## config.mk

```make
export PLATFORM = ihp-sg13g2
export DESIGN_NAME = gps_acq_correlator
export DESIGN_NICKNAME = d
export VERILOG_FILES = /design/src/rtl/gps_acq_correlator_pkg.sv /design/src/rtl/gps_ca_replica.sv /design/src/rtl/gps_acq_correlator.sv
export SDC_FILE = /design/constraint.sdc
export NUM_CORES = 1
export LEC_CHECK = 0
export BUFFER_PORTS_ARGS = -buffer_cell sg13g2_buf_2
export CAP_MARGIN = 20
export CORE_MARGIN = 35
export CORE_UTILIZATION = 60
export CTS_BUF_LIST = sg13g2_buf_4
export DETAILED_ROUTE_END_ITERATION = 12
export MAX_ROUTING_LAYER = Metal4
export PLACE_DENSITY = 0.79
export REMOVE_ABC_BUFFERS = 1
export SLEW_MARGIN = 20
export SYNTH_ARGS = -nofsm -noshare
export SYNTH_HDL_FRONTEND = slang
export SYNTH_SLANG_ARGS = --single-unit
```

## constraint.sdc

```tcl
create_clock -name clk_in -period 9 [get_ports clk_in]
set_input_delay 0.9 -clock clk_in [delete_from_list [all_inputs] [get_ports clk_in]]
set_output_delay 0.9 -clock clk_in [all_outputs]
set_load 0.02 [all_outputs]
```

## src/rtl/gps_acq_correlator_pkg.sv

```systemverilog
// Shared constants, FSM encoding and the C/A G2 phase-select tap table.
// n_sat selects PRN n_sat+1; taps are returned as zero-based G2 stage indices.
package gps_acq_correlator_pkg;

  localparam int SPC_DEFAULT      = 16;
  localparam int CHIPS_DEFAULT    = 1023;
  localparam int SLIP_DEFAULT     = 8;
  localparam int NCO_DEFAULT      = 8000;
  localparam int PHASE_W          = 14;
  localparam int ACC_W            = 15;
  localparam int MAG_W            = 16;

  typedef enum logic [2:0] {
    S_IDLE, S_CLEAR, S_INTEGRATE, S_DUMP, S_SLIP, S_DONE
  } state_t;

  typedef struct packed {
    logic [3:0] a;
    logic [3:0] b;
  } g2_taps_t;

  function automatic g2_taps_t g2_taps(input logic [4:0] n_sat);
    g2_taps_t t;
    case (n_sat)
      5'd0:  t = '{4'd2, 4'd6};   5'd1:  t = '{4'd3, 4'd7};
      5'd2:  t = '{4'd4, 4'd8};   5'd3:  t = '{4'd5, 4'd9};
      5'd4:  t = '{4'd1, 4'd9};   5'd5:  t = '{4'd2, 4'd10};
      5'd6:  t = '{4'd1, 4'd8};   5'd7:  t = '{4'd2, 4'd9};
      5'd8:  t = '{4'd3, 4'd10};  5'd9:  t = '{4'd2, 4'd3};
      5'd10: t = '{4'd3, 4'd4};   5'd11: t = '{4'd5, 4'd6};
      5'd12: t = '{4'd6, 4'd7};   5'd13: t = '{4'd7, 4'd8};
      5'd14: t = '{4'd8, 4'd9};   5'd15: t = '{4'd9, 4'd10};
      5'd16: t = '{4'd1, 4'd4};   5'd17: t = '{4'd2, 4'd5};
      5'd18: t = '{4'd3, 4'd6};   5'd19: t = '{4'd4, 4'd7};
      5'd20: t = '{4'd5, 4'd8};   5'd21: t = '{4'd6, 4'd9};
      5'd22: t = '{4'd1, 4'd3};   5'd23: t = '{4'd4, 4'd6};
      5'd24: t = '{4'd5, 4'd7};   5'd25: t = '{4'd6, 4'd8};
      5'd26: t = '{4'd7, 4'd9};   5'd27: t = '{4'd8, 4'd10};
      5'd28: t = '{4'd1, 4'd6};   5'd29: t = '{4'd2, 4'd7};
      5'd30: t = '{4'd3, 4'd8};   default: t = '{4'd4, 4'd9};
    endcase
    t.a = t.a - 4'd1;
    t.b = t.b - 4'd1;
    return t;
  endfunction

endpackage

```

## src/rtl/gps_ca_replica.sv

```systemverilog
// Local C/A replica: G1/G2 LFSRs, PRN tap mux and chip prescaler.
// The epoch restarts from all-ones after CODE_CHIPS chips.
module gps_ca_replica
  import gps_acq_correlator_pkg::*;
#(
  parameter int SAMPLES_PER_CHIP = SPC_DEFAULT,
  parameter int CODE_CHIPS       = CHIPS_DEFAULT
) (
  input  logic       clk,
  input  logic       rst,
  input  logic       clear,
  input  logic       advance,
  input  logic [4:0] n_sat,
  output logic       rep
);

  localparam int PW = $clog2(SAMPLES_PER_CHIP + 1);
  localparam int KW = $clog2(CODE_CHIPS + 1);

  logic [PW-1:0] presc;
  logic [KW-1:0] chip_left;
  logic [9:0]    g1, g2;
  g2_taps_t      taps;

  assign taps = g2_taps(n_sat);
  assign rep  = g1[9] ^ g2[taps.a] ^ g2[taps.b];

  always_ff @(posedge clk) begin
    if (rst || clear) begin
      presc     <= PW'(SAMPLES_PER_CHIP - 1);
      chip_left <= KW'(CODE_CHIPS - 1);
      g1        <= '1;
      g2        <= '1;
    end else if (advance) begin
      if (presc == '0) begin
        presc <= PW'(SAMPLES_PER_CHIP - 1);
        if (chip_left == '0) begin
          chip_left <= KW'(CODE_CHIPS - 1);
          g1        <= '1;
          g2        <= '1;
        end else begin
          chip_left <= chip_left - 1'b1;
          g1        <= {g1[8:0], g1[2] ^ g1[9]};
          g2        <= {g2[8:0], g2[1] ^ g2[2] ^ g2[5] ^ g2[7] ^ g2[8] ^ g2[9]};
        end
      end else begin
        presc <= presc - 1'b1;
      end
    end
  end

endmodule

```

## src/rtl/gps_acq_correlator.sv

```systemverilog
// Serial code-phase search on the 1-bit IF stream with I/Q carrier wipe-off.
//   IDLE      | waiting for start_in
//   CLEAR     | zero accumulators, replica, carrier and results
//   INTEGRATE | accumulate one code period of enabled samples
//   DUMP      | update peak tracker, decide next slip or finish
//   SLIP      | hold replica for SLIP_STEP enabled samples
//   DONE      | one-cycle done_out, results already latched
module gps_acq_correlator
  import gps_acq_correlator_pkg::*;
#(
  parameter int SAMPLES_PER_CHIP = SPC_DEFAULT,
  parameter int CODE_CHIPS       = CHIPS_DEFAULT,
  parameter int SLIP_STEP        = SLIP_DEFAULT,
  parameter int NCO_BASE         = NCO_DEFAULT
) (
  input  logic                 clk_in,
  input  logic                 rst_in,
  input  logic                 ena_in,
  input  logic                 start_in,
  input  logic                 sin_in,
  input  logic [4:0]           n_sat_in,
  input  logic [7:0]           doppler_in,
  input  logic [MAG_W-1:0]     threshold_in,
  output logic                 busy_out,
  output logic                 done_out,
  output logic                 found_out,
  output logic [PHASE_W-1:0]   code_phase_out,
  output logic [MAG_W-1:0]     peak_out
);

  localparam int CODE_SAMPLES = SAMPLES_PER_CHIP * CODE_CHIPS;
  localparam int SW           = PHASE_W + 1;

  state_t                    state, state_n;
  logic [ACC_W-1:0]          carrier, delta_phi, abs_i, abs_q;
  logic signed [ACC_W-1:0]   acc_i, acc_q;
  logic [PHASE_W-1:0]        samp_left, slip_left, slip, best_phase, phase_n;
  logic [MAG_W-1:0]          mag, best, best_n;
  logic                      rep, lo_sin, lo_cos, p_i, p_q, last_dwell, better;

  gps_ca_replica #(
    .SAMPLES_PER_CHIP(SAMPLES_PER_CHIP),
    .CODE_CHIPS      (CODE_CHIPS)
  ) u_replica (
    .clk    (clk_in),
    .rst    (rst_in),
    .clear  (state == S_CLEAR),
    .advance(ena_in && state == S_INTEGRATE),
    .n_sat  (n_sat_in),
    .rep    (rep)
  );

  assign delta_phi  = ACC_W'(NCO_BASE) + ACC_W'(doppler_in);
  assign lo_sin     = carrier[14];
  assign lo_cos     = carrier[14] ^ carrier[13];
  assign p_i        = sin_in ^ rep ^ lo_sin;
  assign p_q        = sin_in ^ rep ^ lo_cos;
  assign abs_i      = acc_i[ACC_W-1] ? -acc_i : acc_i;
  assign abs_q      = acc_q[ACC_W-1] ? -acc_q : acc_q;
  assign mag        = MAG_W'(abs_i) + MAG_W'(abs_q);
  // strict compare keeps the earliest dwell on ties
  assign better     = mag > best;
  assign best_n     = better ? mag : best;
  assign phase_n    = better ? slip : best_phase;
  assign last_dwell = (SW'(slip) + SW'(SLIP_STEP)) >= SW'(CODE_SAMPLES);

  always_ff @(posedge clk_in) begin
    if (rst_in) state <= S_IDLE;
    else        state <= state_n;
  end

  always_comb begin
    state_n  = state;
    busy_out = 1'b1;
    done_out = 1'b0;
    case (state)
      S_IDLE: begin
        busy_out = 1'b0;
        if (start_in) state_n = S_CLEAR;
      end
      S_CLEAR:     state_n = S_INTEGRATE;
      S_INTEGRATE: if (ena_in && samp_left == '0) state_n = S_DUMP;
      S_DUMP:      state_n = last_dwell ? S_DONE : S_SLIP;
      S_SLIP:      if (ena_in && slip_left == '0) state_n = S_INTEGRATE;
      S_DONE: begin
        busy_out = 1'b0;
        done_out = 1'b1;
        state_n  = S_IDLE;
      end
      default: begin
        busy_out = 1'b0;
        state_n  = S_IDLE;
      end
    endcase
  end

  always_ff @(posedge clk_in) begin
    if (rst_in) begin
      carrier        <= '0;
      acc_i          <= '0;
      acc_q          <= '0;
      samp_left      <= '0;
      slip_left      <= '0;
      slip           <= '0;
      best           <= '0;
      best_phase     <= '0;
      found_out      <= 1'b0;
      code_phase_out <= '0;
      peak_out       <= '0;
    end else begin
      if (state == S_CLEAR) carrier <= '0;
      else if (ena_in)      carrier <= carrier + delta_phi;
      case (state)
        S_CLEAR: begin
          acc_i          <= '0;
          acc_q          <= '0;
          samp_left      <= PHASE_W'(CODE_SAMPLES - 1);
          slip           <= '0;
          best           <= '0;
          best_phase     <= '0;
          found_out      <= 1'b0;
          code_phase_out <= '0;
          peak_out       <= '0;
        end
        S_INTEGRATE: if (ena_in) begin
          acc_i     <= p_i ? acc_i - 1'b1 : acc_i + 1'b1;
          acc_q     <= p_q ? acc_q - 1'b1 : acc_q + 1'b1;
          samp_left <= samp_left - 1'b1;
        end
        S_DUMP: begin
          best       <= best_n;
          best_phase <= phase_n;
          acc_i      <= '0;
          acc_q      <= '0;
          samp_left  <= PHASE_W'(CODE_SAMPLES - 1);
          slip_left  <= PHASE_W'(SLIP_STEP - 1);
          if (last_dwell) begin
            found_out      <= best_n >= threshold_in;
            code_phase_out <= phase_n;
            peak_out       <= best_n;
          end else begin
            slip <= slip + PHASE_W'(SLIP_STEP);
          end
        end
        S_SLIP: if (ena_in) slip_left <= slip_left - 1'b1;
        default: ;
      endcase
    end
  end

endmodule

```

Word-level counts from Yosys, hierarchy flattened
Memories as Yosys holds them, arrays and structs flattened.
Cells that the tools add are included.
W data, S select, Z words.
{"block": "classes", "n_reduce_logical": 21, "mux": 39, "bitwise": 12, "add_sub_neg": 17, "n_lt_le_gt_ge": 5, "n_eq_ne": 12}
{"cell": "$pmux W14 S2", "count": 5}
{"cell": "$mux W15", "count": 6}
{"cell": "$mux W14", "count": 5}
{"cell": "$pmux W16 S2", "count": 2}
{"cell": "$pmux W15 S2", "count": 2}
{"cell": "$mux W16", "count": 2}
{"cell": "$add A15 B1 Y15 const B", "count": 2}
{"cell": "$mux W10", "count": 3}
{"cell": "$neg A15 Y15", "count": 2}
{"cell": "$sub A15 B1 Y15 const B", "count": 2}
{"cell": "$logic_not A14 Y1", "count": 2}
{"cell": "$sub A14 B1 Y14 const B", "count": 2}
{"cell": "$add A15 B15 Y16", "count": 1}
{"cell": "$ge A16 B16 Y1", "count": 1}
{"cell": "$gt A16 B16 Y1", "count": 1}
{"cell": "$add A14 B4 Y15 const B", "count": 1}
{"cell": "$add A15 B14 Y15", "count": 1}
{"cell": "$ge A15 B14 Y1 const B", "count": 1}
{"cell": "$pmux W3 S5", "count": 1}
{"cell": "$add A13 B8 Y14 const A", "count": 1}
{"cell": "$add A14 B4 Y14 const B", "count": 1}
{"cell": "$ne A2 B2 Y1 const B", "count": 6}
{"cell": "$xor A1 B1 Y1", "count": 12}
{"cell": "$logic_not A10 Y1", "count": 1}
{"cell": "other kinds (22)", "count": 43}
{"block": "totals", "n_memories": 1, "mem_bits_ro": 256, "inputBits": 34, "out_inout_bits": 33, "reg_bits": 186}
{"memory": "(name not given)", "words": 32, "word_bits": 8, "rd": 1, "rd_clocked_by_memory_dff": 0, "wr": 0, "line": "gps_acq_correlator_pkg.sv:24", "rtl": "case (n_sat)"}

Depth between registers and ports, before layout
Gate-level depths: netlist of run 1.
An unclocked memory read counts as a cell.
{"block": "logic_depth", "depth_word": 11, "depth_mapped": 29, "depth_no_buf": 18}

Modules after synthesis
A second synthesis of run 1 with hierarchy kept.
{"block": "unflattened", "hier_cells": 1839, "hier_area_um2": 25113.4}
{"module": "gps_acq_correlator", "n_inst": 1, "seq_area_each_um2": 7250.3, "area_per_inst_um2": 20690.2, "cells_each": 1540}
{"module": "gps_ca_replica", "n_inst": 1, "seq_area_each_um2": 1714.6, "area_per_inst_um2": 4423.2, "cells_each": 299}

Worst setup path before layout of run 1
No wires, ideal clock.
{"block": "synth_path", "path_kind": "register to register", "start": "register acc_q[0]", "end": "register found_out", "synth_period_minus_slack_ns": 3.429, "setup_ns": 0.117, "setup_slack_ns": 5.571, "stages_incl_launch_ff": 27, "required_ns": 8.883, "arrival_ns": 3.313, "path_cell_list": "dfrbpq_1 > buf_8 > nor4_2 > buf_8 > nand3_1 > a221oi_1 > xnor2_1 > buf_8 > nor4_2 > buf_8 > and2_1 > buf_4 > a21o_2 > mux2_2 > a221oi_1 > nand4_1 > buf_4 > nor2_2 > buf_8 > a21oi_2 > nor2_2 > buf_16 > mux2_2 > a221oi_1 > nand4_1 > o21ai_1 > a21o_1"}
{"block": "synth_between", "elab_chain_len": 8}
{"element": "from (decl)", "line": "gps_acq_correlator.sv:36", "rtl": "logic signed [ACC_W-1:0] acc_i, acc_q;"}
{"element": "from (signal assigned)", "line": "gps_acq_correlator.sv:127", "rtl": "acc_q <= p_q ? acc_q - 1'b1 : acc_q + 1'b1;"}
{"element": "$neg A15 Y15", "line": "gps_acq_correlator.sv:59", "rtl": "assign abs_q = acc_q[ACC_W-1] ? -acc_q : acc_q;"}
{"element": "$mux W15 (*)", "line": "gps_acq_correlator.sv:59"}
{"element": "$add A15 B15 Y16 (*)", "line": "gps_acq_correlator.sv:60", "rtl": "assign mag = MAG_W'(abs_i) + MAG_W'(abs_q);"}
{"element": "$gt A16 B16 Y1", "line": "gps_acq_correlator.sv:62", "rtl": "assign better = mag > best;"}
{"element": "$mux W16 (*)", "line": "gps_acq_correlator.sv:63", "rtl": "assign best_n = better ? mag : best;"}
{"element": "$ge A16 B16 Y1 (*)", "line": "gps_acq_correlator.sv:138", "rtl": "found_out <= best_n >= threshold_in;"}
{"element": "$mux W1 (*)", "line": "gps_acq_correlator.sv:137", "rtl": "if (last_dwell) begin"}
{"element": "$pmux W1 S2 (*)", "line": "gps_acq_correlator.sv:113", "rtl": "case (state)"}
{"element": "to (signal assigned)", "line": "gps_acq_correlator.sv:138"}
{"element": "to (decl)", "line": "gps_acq_correlator.sv:26", "rtl": "output logic found_out,"}
Every way passes the cells marked *; elsewhere a longest branch is shown, timed or not. The select of a mux whose other input is x is not followed.
A chain may end at the register's enable or synchronous reset.

Worst setup path in the final report of run 1
{"block": "layout_path", "start": "register acc_q[4]", "end": "register found_out"}
Same word-level chain as after synthesis.

==> impl_metrics.yaml, run 1 <==
global_routing:
  metal4_usage: 0.00176
  grt_pass1_vias: 13510
  grt_pass1_wl_um: 82900
  grt_max_degree: 17
  metal2_usage: 0.221
  metal3_usage: 0.128
  antenna_found_initial: 0
  busiest_layer: "Metal2"
  grt_usage: 0.118
  gr-total-overflow: 0
floorplan:
  dieArea_mm2: 0.0783
  chipWidth_um: 280
  std_cell_rows: 54
  io_pins: 67
  fp.dieH_um: 280
  core_mm2: 0.0427
  start_util: 0.618
  taps: 0
final_layout:
  stdcell_count: 2170
  nets: 2197
  post-route-util: 0.648
  drive_gt1_frac: 0.0641
  antenna_cells: 0
  syn2layout_area_growth_pct: 4.85
setup_path:
  path_class: "reg -> reg"
  cpPeakStageDelay_ns: 0.36
  required_ns: 9.28
  critPathTopFamily: "simple AND/OR/NAND/NOR gates"
  cp_max_fo: 8
  cp-end-kind: "register"
  critPathSlowestCell: "nand4_1"
  crit_buf_inv: 3
  crit_chain: "nor3_1 > buf_1 > nand3_1 > a221oi_1 > xnor2_1 > nor4_2 > buf_1 > and2_1 > a21o_2 > mux2_2 > a221oi_1 > nand4_1 > nor2_2 > a21oi_2 > nor2_2 > buf_1 > mux2_1 > a221oi_1 > and4_1 > o21ai_1 > a21o_1"
  worstPathArrival_ns: 4.93
  start_kind: "register"
yosys:
  yosysSeqAreaShare: 0.340
  syn-cell-area_mm2: 0.0264
  avgSynthCellArea_um2: 13.3
  syn_inst: 1988
  ys_ff_latch: 183
  yosysWarnings: 1
  synth_cell_types: 40
sta:
  drv_fanout: 1
  fin_crit_ns: 4.65
  finalSetupTns_ns: 0
  worst_pin_slew_ns: 0.488
  fmax_ghz: 0.215
  finClkSkew_ns: 0.0192
  finalHoldViolCount: 0
  fin_crit_sh: 0.516
  grt_setup_unrepaired: "false"
  slew_viol_final: 0
  slew_headroom: 0.805
  setup_viol: 0
worst_hold_path:
  hp-class: "reg -> reg"
clocking:
  cts_tree: "done"
  clk_path_buf_depth: 3
  numCtsBuffers: 49
  cts-resized-gates: 0
  clk_pin_slew_ns: 0.06
  cts_root_buf: "buf_4"
  cts_num_sinks: 183
  htree_levels: 5
  clkLatencyLatePin_ns: 0.41
  cts_hold_buf: 0
  postCtsSetupRepairBufs: 0
run_status:
  failed_checks: "max-fanout violations"
  status: "finished with violations"
detailed_routing:
  post_drt_wl_per_cell_um: 23.5
  firstDrtPassIters: 4
  wl_metal4_um: 3010
  drcViolationCount: 0
  drtAntennaViolNets: 0
  drt_wl_total_um: 51000
  vias: 13840
  wl_metal3_um: 21300
  drt-initial-drc-count: 892
  metal2_length_um: 26700
  via_per_inst: 6.38
place:
  hpwlAfterDp_um: 40600
  place_inst: 2112
  io_buffers: 66
  gp_congestion: 0.655
flow_run:
  cap_viol_max_count: 0
power_and_ir_drop:
  power_density_mw_per_mm2: 112
  ir_worst_vdd_mv: 4.96
  p_leak_nw: 1050
==> layout by cell type (no fill, tap or decap), drive strengths merged <==
cell type,n
xnor2,84
and4,11
a21o,38
or2,26
mux2,35
tiehi,183
and2,61
a221oi,44
nand4,37
nor4,27
nand3b,19
or4,6
o21ai,127
nand2b,31
or3,16
buf,262
nor3,89
a22oi,84
a21oi,152
nand3,77
nor2,230
dfrbpq,183
xor2,31
nor2b,41
nand2,174
and3,22
inv,79
mux4,1
==> flip-flops by register name, summed over array words and instances (netlist names), 11 cells and up <==
name / cells
best: 16
best_phase: 14
carrier: 15
code_phase_out: 14
acc_q: 15
slip_left: 14
slip: 11
acc_i: 15
peak_out: 16
samp_left: 14
==> final timing paths <==
check | end | slack, ns | from | cells after the start
setup reg to reg | found_out | 4.35 | acc_q[4] | 21
setup / recovery | found_out | 4.35 | acc_q[4] | 21
hold reg to reg | best_phase[1] | 0.28 | best_phase[1] | 1
hold / removal | best_phase[1] | 0.28 | best_phase[1] | 1
==> where the power goes <==
group          switching [mW]  internal [mW]
sequential             0.0544           1.19
clock                   0.208          0.203
combinational           0.900          0.549
==> metal layers <==
| metal | vias to the layer above | part of all wire |
|---|---|---|
| Metal5 | - | 0 |
| Metal4 | 0 | 0.059 |
| Metal3 | 553 | 0.42 |
| Metal2 | 6206 | 0.52 |
| Metal1 | 7081 | - |
==> synthesized netlist by cell type <==
library cell / n / area [um2]
nand4_1: 37 / 403
nand2_1: 173 / 1260
buf_2: 33 / 299
nor4_2: 5 / 109
xnor2_1: 84 / 1220
buf_8: 17 / 401
nand2_2: 1 / 10.9
a21oi_2: 3 / 43.5
a22oi_1: 84 / 911
mux2_1: 33 / 599
nand2b_1: 31 / 281
nor2b_1: 41 / 372
nand3b_1: 19 / 241
nor3_2: 3 / 49.0
or2_1: 26 / 236
buf_16: 1 / 45.4
o21ai_1: 127 / 1150
buf_1: 203 / 1470
inv_2: 2 / 14.5
or4_1: 6 / 87.1
xor2_1: 31 / 450
nor2_1: 224 / 1630
mux2_2: 2 / 39.9
nand3_1: 77 / 699
a221oi_1: 44 / 639
tiehi: 1 / 7.26
mux4_1: 1 / 38.1
nor2_2: 6 / 65.3
dfrbpq_1: 183 / 8960
and3_1: 22 / 279
buf_4: 17 / 247
and4_1: 11 / 160
a21oi_1: 149 / 1350
a21o_2: 2 / 29.0
a21o_1: 36 / 457
or3_1: 16 / 203
and2_1: 61 / 553
nor3_1: 86 / 780
inv_1: 68 / 370
nor4_1: 22 / 240
==> kinds of logic (layout without fill, tap and decap cells) <==
family / count (synthesis) / in the layout / synth area share
compound gates: 445 / 445 / 0.174
other cells: 1 / 183 / 0.000275
flops: 183 / 183 / 0.340
simple gates: 867 / 867 / 0.290
mux: 36 / 36 / 0.0256
xor+xnor: 115 / 115 / 0.0632
buf+inv: 341 / 341 / 0.108
==> worst reg2reg max path, delay by kind of cell, from the launching register on <==
family / cells / stage delay, ns
AO/OA/AOI/OAI: 7 / 1.02
XOR/XNOR: 1 / 0.29
buffers and inverters: 3 / 0.68
flip-flops: 1 / 0.25
multiplexers: 2 / 0.44
AND/OR/NAND/NOR: 8 / 1.83
==> through the flow <==
stage / worst slack, ns / power (mW) / hold WS [ns] / instance area [um2]
2_1_floorplan: 5.00 / 2.27 / 0.255 / 25300
6_report: 4.35 / 3.10 / 0.276 / 27700
3_3_place_gp: 4.73 / 2.63 / 0.267 / 26900
5_1_grt: 4.07 / 3.30 / 0.289 / 27700
3_5_place_dp: 4.48 / 2.68 / 0.269 / 26900
4_1_cts: 4.44 / 3.09 / 0.283 / 27700
==> final cells by class <==
cell class,count,area (um2)
tie,183,1330
multi-input combinational,1463,14600
fill,2232,15000
sequential,183,8960
clock buffer,49,711
clock inverter,9,49.0
timing repair buffer,213,1670
inverter,70,385
(Power assumes the default switching activity.)
==> inputs of run 2 (changes only) <==
--- a/config.mk
+++ b/config.mk
@@ -5,6 +5,7 @@
 export SDC_FILE = /design/constraint.sdc
 export NUM_CORES = 1
 export LEC_CHECK = 0
+export ABC_AREA = 1
 export BUFFER_PORTS_ARGS = -buffer_cell sg13g2_buf_2
 export CAP_MARGIN = 20
 export CORE_MARGIN = 35
@@ -12,7 +13,7 @@
 export CTS_BUF_LIST = sg13g2_buf_4
 export DETAILED_ROUTE_END_ITERATION = 12
 export MAX_ROUTING_LAYER = Metal4
-export PLACE_DENSITY = 0.79
+export PLACE_DENSITY = 0.8
 export REMOVE_ABC_BUFFERS = 1
 export SLEW_MARGIN = 20
 export SYNTH_ARGS = -nofsm -noshare
==> constraint.sdc (replaced) <==
create_clock -name clk_in -period 4.6 [get_ports clk_in]
set_input_delay 0.46 -clock clk_in [delete_from_list [all_inputs] [get_ports clk_in]]
set_output_delay 0.46 -clock clk_in [all_outputs]
set_load 0.02 [all_outputs]
==> impl_metrics.yaml, run 2 <==
run_status:
  status: "finished with violations"
  failed_checks: "max-fanout violations"
detailed_routing:
  firstDrtPassIters: 5
  drtAntennaViolNets: 0
  vias: 11531
  drt-initial-drc-count: 702
  drt_wl_total_um: 41700
  via_per_inst: 5.73
  post_drt_wl_per_cell_um: 20.7
  drcViolationCount: 0
clocking:
  cts_tree: "done"
  clk_path_buf_depth: 3
  numCtsBuffers: 49
  clkLatencyLatePin_ns: 0.40
  cts_num_sinks: 183
  cts_hold_buf: 0
  htree_levels: 5
  cts_root_buf: "buf_4"
  cts-resized-gates: 0
  clk_pin_slew_ns: 0.05
  postCtsSetupRepairBufs: 0
sta:
  slew_viol_final: 0
  slew_headroom: 0.772
  drv_fanout: 1
  setup_viol: 0
  finalSetupTns_ns: 0
  grt_setup_unrepaired: "false"
  worst_pin_slew_ns: 0.571
  fin_crit_ns: 3.89
  fin_crit_sh: 0.846
  finClkSkew_ns: 0.0117
  fmax_ghz: 0.257
  finalHoldViolCount: 0
power_and_ir_drop:
  p_leak_nw: 823
  ir_worst_vdd_mv: 10.7
  power_density_mw_per_mm2: 276
  power.total_mw: 6.81
place:
  place_inst: 1953
  gp_congestion: 0.643
  io_buffers: 66
  hpwlAfterDp_um: 33200
yosys:
  ys_ff_latch: 183
  synthFlopType: "dfrbpq_1"
  yosysMostFrequentCell: "nand2_1"
  synth_commonest_cells: "293 x nand2_1, 217 x a21oi_1, 208 x inv_1"
  avgSynthCellArea_um2: 13.0
  synth_top_area_frac: 0.403
  ys_top_cells_by_area: "dfrbpq_1 40%, nand2_1 9.6%, a21oi_1 8.8%, o21ai_1 6.5%, inv_1 5.1%"
  yosysTopAreaCell: "dfrbpq_1"
  yosysWarnings: 1
  synth_cell_types: 35
  yosysSeqAreaShare: 0.403
  syn_inst: 1712
  syn-cell-area_mm2: 0.0223
global_routing:
  gr-total-overflow: 0
  grt_max_degree: 17
  grt_usage: 0.109
  antenna_found_initial: 0
  grt_pass1_wl_um: 68000
  grt_pass1_vias: 11416
setup_path:
  path_class: "reg -> reg"
  cp-end-kind: "register"
  cp_max_fo: 8
  required_ns: 4.87
  crit_top_cell: "nand2_2"
  worstPathArrival_ns: 4.16
  critPathSlowestCell: "dfrbpq_1"
  cpPeakStageDelay_ns: 0.35
  start_kind: "register"
final_layout:
  syn2layout_area_growth_pct: 10.8
  ff_latch_area_mm2: 0.00896
  top_regs: "best (16), peak_out (16)"
  antenna_cells: 0
  final_cell_mix: "293 x nand2_1, 217 x inv_1, 217 x a21oi_1, 183 x dfrbpq_1, 183 x tiehi"
  stdcell_count: 2011
  num-fill-cells: 1908
  drive_gt1_frac: 0.0806
  nets: 2038
  multi_input_area_mm2: 0.0113
  layout_commonest_cell: "nand2_1"
floorplan:
  dieArea_mm2: 0.0690
  fp.dieH_um: 263
  start_util: 0.612
  chipWidth_um: 263
  io_pins: 67
  taps: 0
  std_cell_rows: 50
  core_mm2: 0.0364
worst_hold_path:
  hp-class: "reg -> reg"
flow_run:
  cap_viol_max_count: 0
run 2: cell types whose count changed after synthesis, moves of 59 or more:
cell     change
inv_1      +140
a22oi_1     -68
buf_1      -138
nor2_1      -88
nor3_1      -59
a21oi_1     +68
nand2_1    +120
run 2: final timing paths:
check | endpoint | depth (start not counted) | from | slack (ns)
setup / recovery | found_out | 35 | acc_q[14] | 0.71
hold / removal | peak_out[10] | 2 | peak_out[10] | 0.30
setup reg to reg | found_out | 35 | acc_q[14] | 0.71
hold reg to reg | peak_out[10] | 2 | peak_out[10] | 0.30
run 2: per-stage QoR:
stage                     cell area (um2)  utilization  setup slack (ns)  hold slack [ns]
after floorplan                     22700            -             0.943            0.259
after global placement              23900        0.657             0.767            0.269
after detailed placement            23900        0.657             0.577            0.287
after CTS                           24700        0.678             0.702            0.293
after global routing                24700        0.678             0.246            0.285
final                               24700        0.678             0.708            0.301
run 2: power breakdown:
| group | total, mW | switching (mW) | internal [mW] |
|---|---|---|---|
| Clock | 0.795 | 0.398 | 0.396 |
| Sequential | 2.58 | 0.142 | 2.44 |
| Combinational | 3.43 | 2.28 | 1.15 |
| Total | 6.81 | 2.82 | 3.99 |
run 2: cell type report:
type | instances | share of cell area
clock buffers | 49 | 0.0288
clock inverters | 9 | 0.00199
inverters | 211 | 0.0474
multi-input cells | 1232 | 0.457
flip-flops and latches | 183 | 0.363
tie cells | 183 | 0.0538
repair buffers | 144 | 0.0472
run 2: routing by layer:
layer	track usage	routed length (um)	vias up	part of all wire
Metal5	-	0	-	0
Metal2	0.205	22800	5077	0.55
Metal3	0.117	17000	339	0.41
Metal1	-	-	6115	-
Metal4	0.00290	1890	0	0.045
run 2: kinds of logic after synthesis:
group	after synthesis	share of synthesized area
AO/OA/AOI/OAI	408	0.171
XOR/XNOR	107	0.0698
buffers and inverters	296	0.0905
flip-flops	183	0.403
other	1	0.000326
AND/OR/NAND/NOR	717	0.266
run 2: worst max-delay path, delay by kind of cell (launching register included):
kind                   cells  cell delay (ns)
buffers and inverters      6             0.69
XOR/XNOR                   1             0.12
flip-flops                 1             0.35
AND/OR/NAND/NOR           24             2.13
AO/OA/AOI/OAI              4             0.48
==> inputs of run 3 (changes only) <==
--- a/config.mk
+++ b/config.mk
@@ -9,7 +9,7 @@
 export BUFFER_PORTS_ARGS = -buffer_cell sg13g2_buf_2
 export CAP_MARGIN = 20
 export CORE_MARGIN = 35
-export CORE_UTILIZATION = 60
+export CORE_UTILIZATION = 57
 export CTS_BUF_LIST = sg13g2_buf_4
 export DETAILED_ROUTE_END_ITERATION = 12
 export MAX_ROUTING_LAYER = Metal4
==> constraint.sdc (replaced) <==
create_clock -name clk_in -period 3.48 [get_ports clk_in]
set_input_delay 0.348 -clock clk_in [delete_from_list [all_inputs] [get_ports clk_in]]
set_output_delay 0.348 -clock clk_in [all_outputs]
set_load 0.02 [all_outputs]
==> impl_metrics.yaml, run 3 (synthesis gave the netlist of run 2 again) <==
detailed_routing:
  drcViolationCount: 0
  firstDrtPassIters: 5
  via_per_inst: 5.70
  drt_wl_total_um: 42300
  drt-initial-drc-count: 652
  vias: 11757
  drtAntennaViolNets: 0
  post_drt_wl_per_cell_um: 20.5
clocking:
  cts_tree: "done"
  clk_path_buf_depth: 3
  cts_root_buf: "buf_4"
  cts_num_sinks: 183
  cts_hold_buf: 0
  htree_levels: 5
  clk_pin_slew_ns: 0.05
  numCtsBuffers: 49
  clkLatencyLatePin_ns: 0.40
setup_path:
  crit_buf_inv: 4
  critPathSlowestCell: "dfrbpq_2"
  path_class: "reg -> reg"
  cp_max_fo: 8
  start_kind: "register"
  cpPeakStageDelay_ns: 0.21
  critPathTopFamily: "simple AND/OR/NAND/NOR gates"
  required_ns: 3.76
  cp-end-kind: "register"
  worstPathArrival_ns: 3.78
  crit_top_cell: "nand2_2"
power_and_ir_drop:
  power.total_mw: 9.94
  power_density_mw_per_mm2: 394
  p_leak_nw: 909
  ir_worst_vdd_mv: 13.6
sta:
  drv_fanout: 1
  slew_viol_final: 0
  finClkSkew_ns: 0.0125
  grt_setup_unrepaired: "true"
  finalHoldViolCount: 0
  fin_ws_ns: -0.0207
  worst_pin_slew_ns: 0.532
  fin_crit_ns: 3.50
  fmax_ghz: 0.286
  slew_headroom: 0.788
  fin_crit_sh: 1.01
  setup_viol: 1
run_status:
  status: "finished with violations"
  failed_checks: "max-fanout violations, negative setup slack"
global_routing:
  antenna_found_initial: 0
  grt_pass1_vias: 11405
  gr-total-overflow: 0
  grt_pass1_wl_um: 68200
  grt_max_degree: 17
  grt_usage: 0.104
place:
  dpl_cell_area_mm2: 0.0241
  dp_slack_ns: -0.0691
  io_buffers: 66
  hpwlAfterDp_um: 32900
  gp_congestion: 0.622
final_layout:
  nets: 2091
  final_cell_mix: "280 x nand2_1, 217 x a21oi_1, 213 x inv_1, 183 x tiehi, 174 x dfrbpq_1"
  top_regs: "best (16), peak_out (16)"
  final_cell_area_mm2: 0.0252
  layout_commonest_cell: "nand2_1"
  syn2layout_area_growth_pct: 13.3
  drive_gt1_frac: 0.0979
  post-route-util: 0.663
  antenna_cells: 0
  num-fill-cells: 1964
flow_run:
  cap_viol_max_count: 0
floorplan:
  start_util: 0.585
  taps: 0
  dieArea_mm2: 0.0716
  io_pins: 67
  std_cell_rows: 51
  fp.dieH_um: 268
  core_mm2: 0.0380
  chipWidth_um: 268
worst_hold_path:
  hp-class: "in -> reg"
[run 3: power by group]
group          switching, mW  internal, mW
sequential             0.168          3.23
clock                  0.530         0.524
combinational           3.30          2.19
total                   4.00          5.94
[run 3: layout make-up]
class / count / area [um2] / share of cell area
Inverter: 211 / 1180 / 0.0466
Timing Repair Buffer: 197 / 1630 / 0.0645
Multi-Input combinational cell: 1232 / 11400 / 0.450
Tie cell: 183 / 1330 / 0.0527
Clock inverter: 9 / 49.0 / 0.00194
Clock buffer: 49 / 711 / 0.0282
Sequential cell: 183 / 8980 / 0.356
[run 3: metrics by stage]
stage,instances,setup TNS [ns],hold slack (ns)
after floorplan,1809,-0.0651,0.259
after global placement,1973,0,0.270
after detailed placement,1973,-0.140,0.277
after CTS,2033,0,0.146
after global routing,2064,-0.325,0.152
final,2064,-0.0207,0.174
[run 3: what timing repair did]
item                                   4_1_cts  5_1_grt
pin swaps                                    2       34
endpoints found under the hold margin        0        0
gates cloned                                 0        0
setup endpoints to repair                    1       25
resized for setup                            2       43
setup buffers                                2       31
[run 3: worst reg2reg max path: cells and delay by family, from the launching register on]
kind	cells	stage delay [ns]
buffers and inverters	4	0.38
flip-flops	1	0.21
AO/OA/AOI/OAI	2	0.16
AND/OR/NAND/NOR	32	2.36
XOR/XNOR	2	0.28
[run 3: worst paths after layout]
| path | to | depth (start not counted) | startpoint | slack (ns) |
|---|---|---|---|---|
| worst max-delay path | found_out | 40 | acc_q[1] | -0.02 |
| worst min-delay path | best_phase[8] | 2 | rst_in | 0.17 |
| worst max register to register | found_out | 40 | acc_q[1] | -0.02 |
| worst min register to register | u_replica.presc[4] | 2 | u_replica.presc[4] | 0.29 |
[run 3: layer usage]
layer / track usage / vias up / wire length (um) / share of wire
Metal5: - / - / 0 / 0
Metal2: 0.193 / 5181 / 23100 / 0.55
Metal1: - / 6220 / - / -
Metal3: 0.116 / 356 / 17500 / 0.41
Metal4: 0 / 0 / 1670 / 0.039
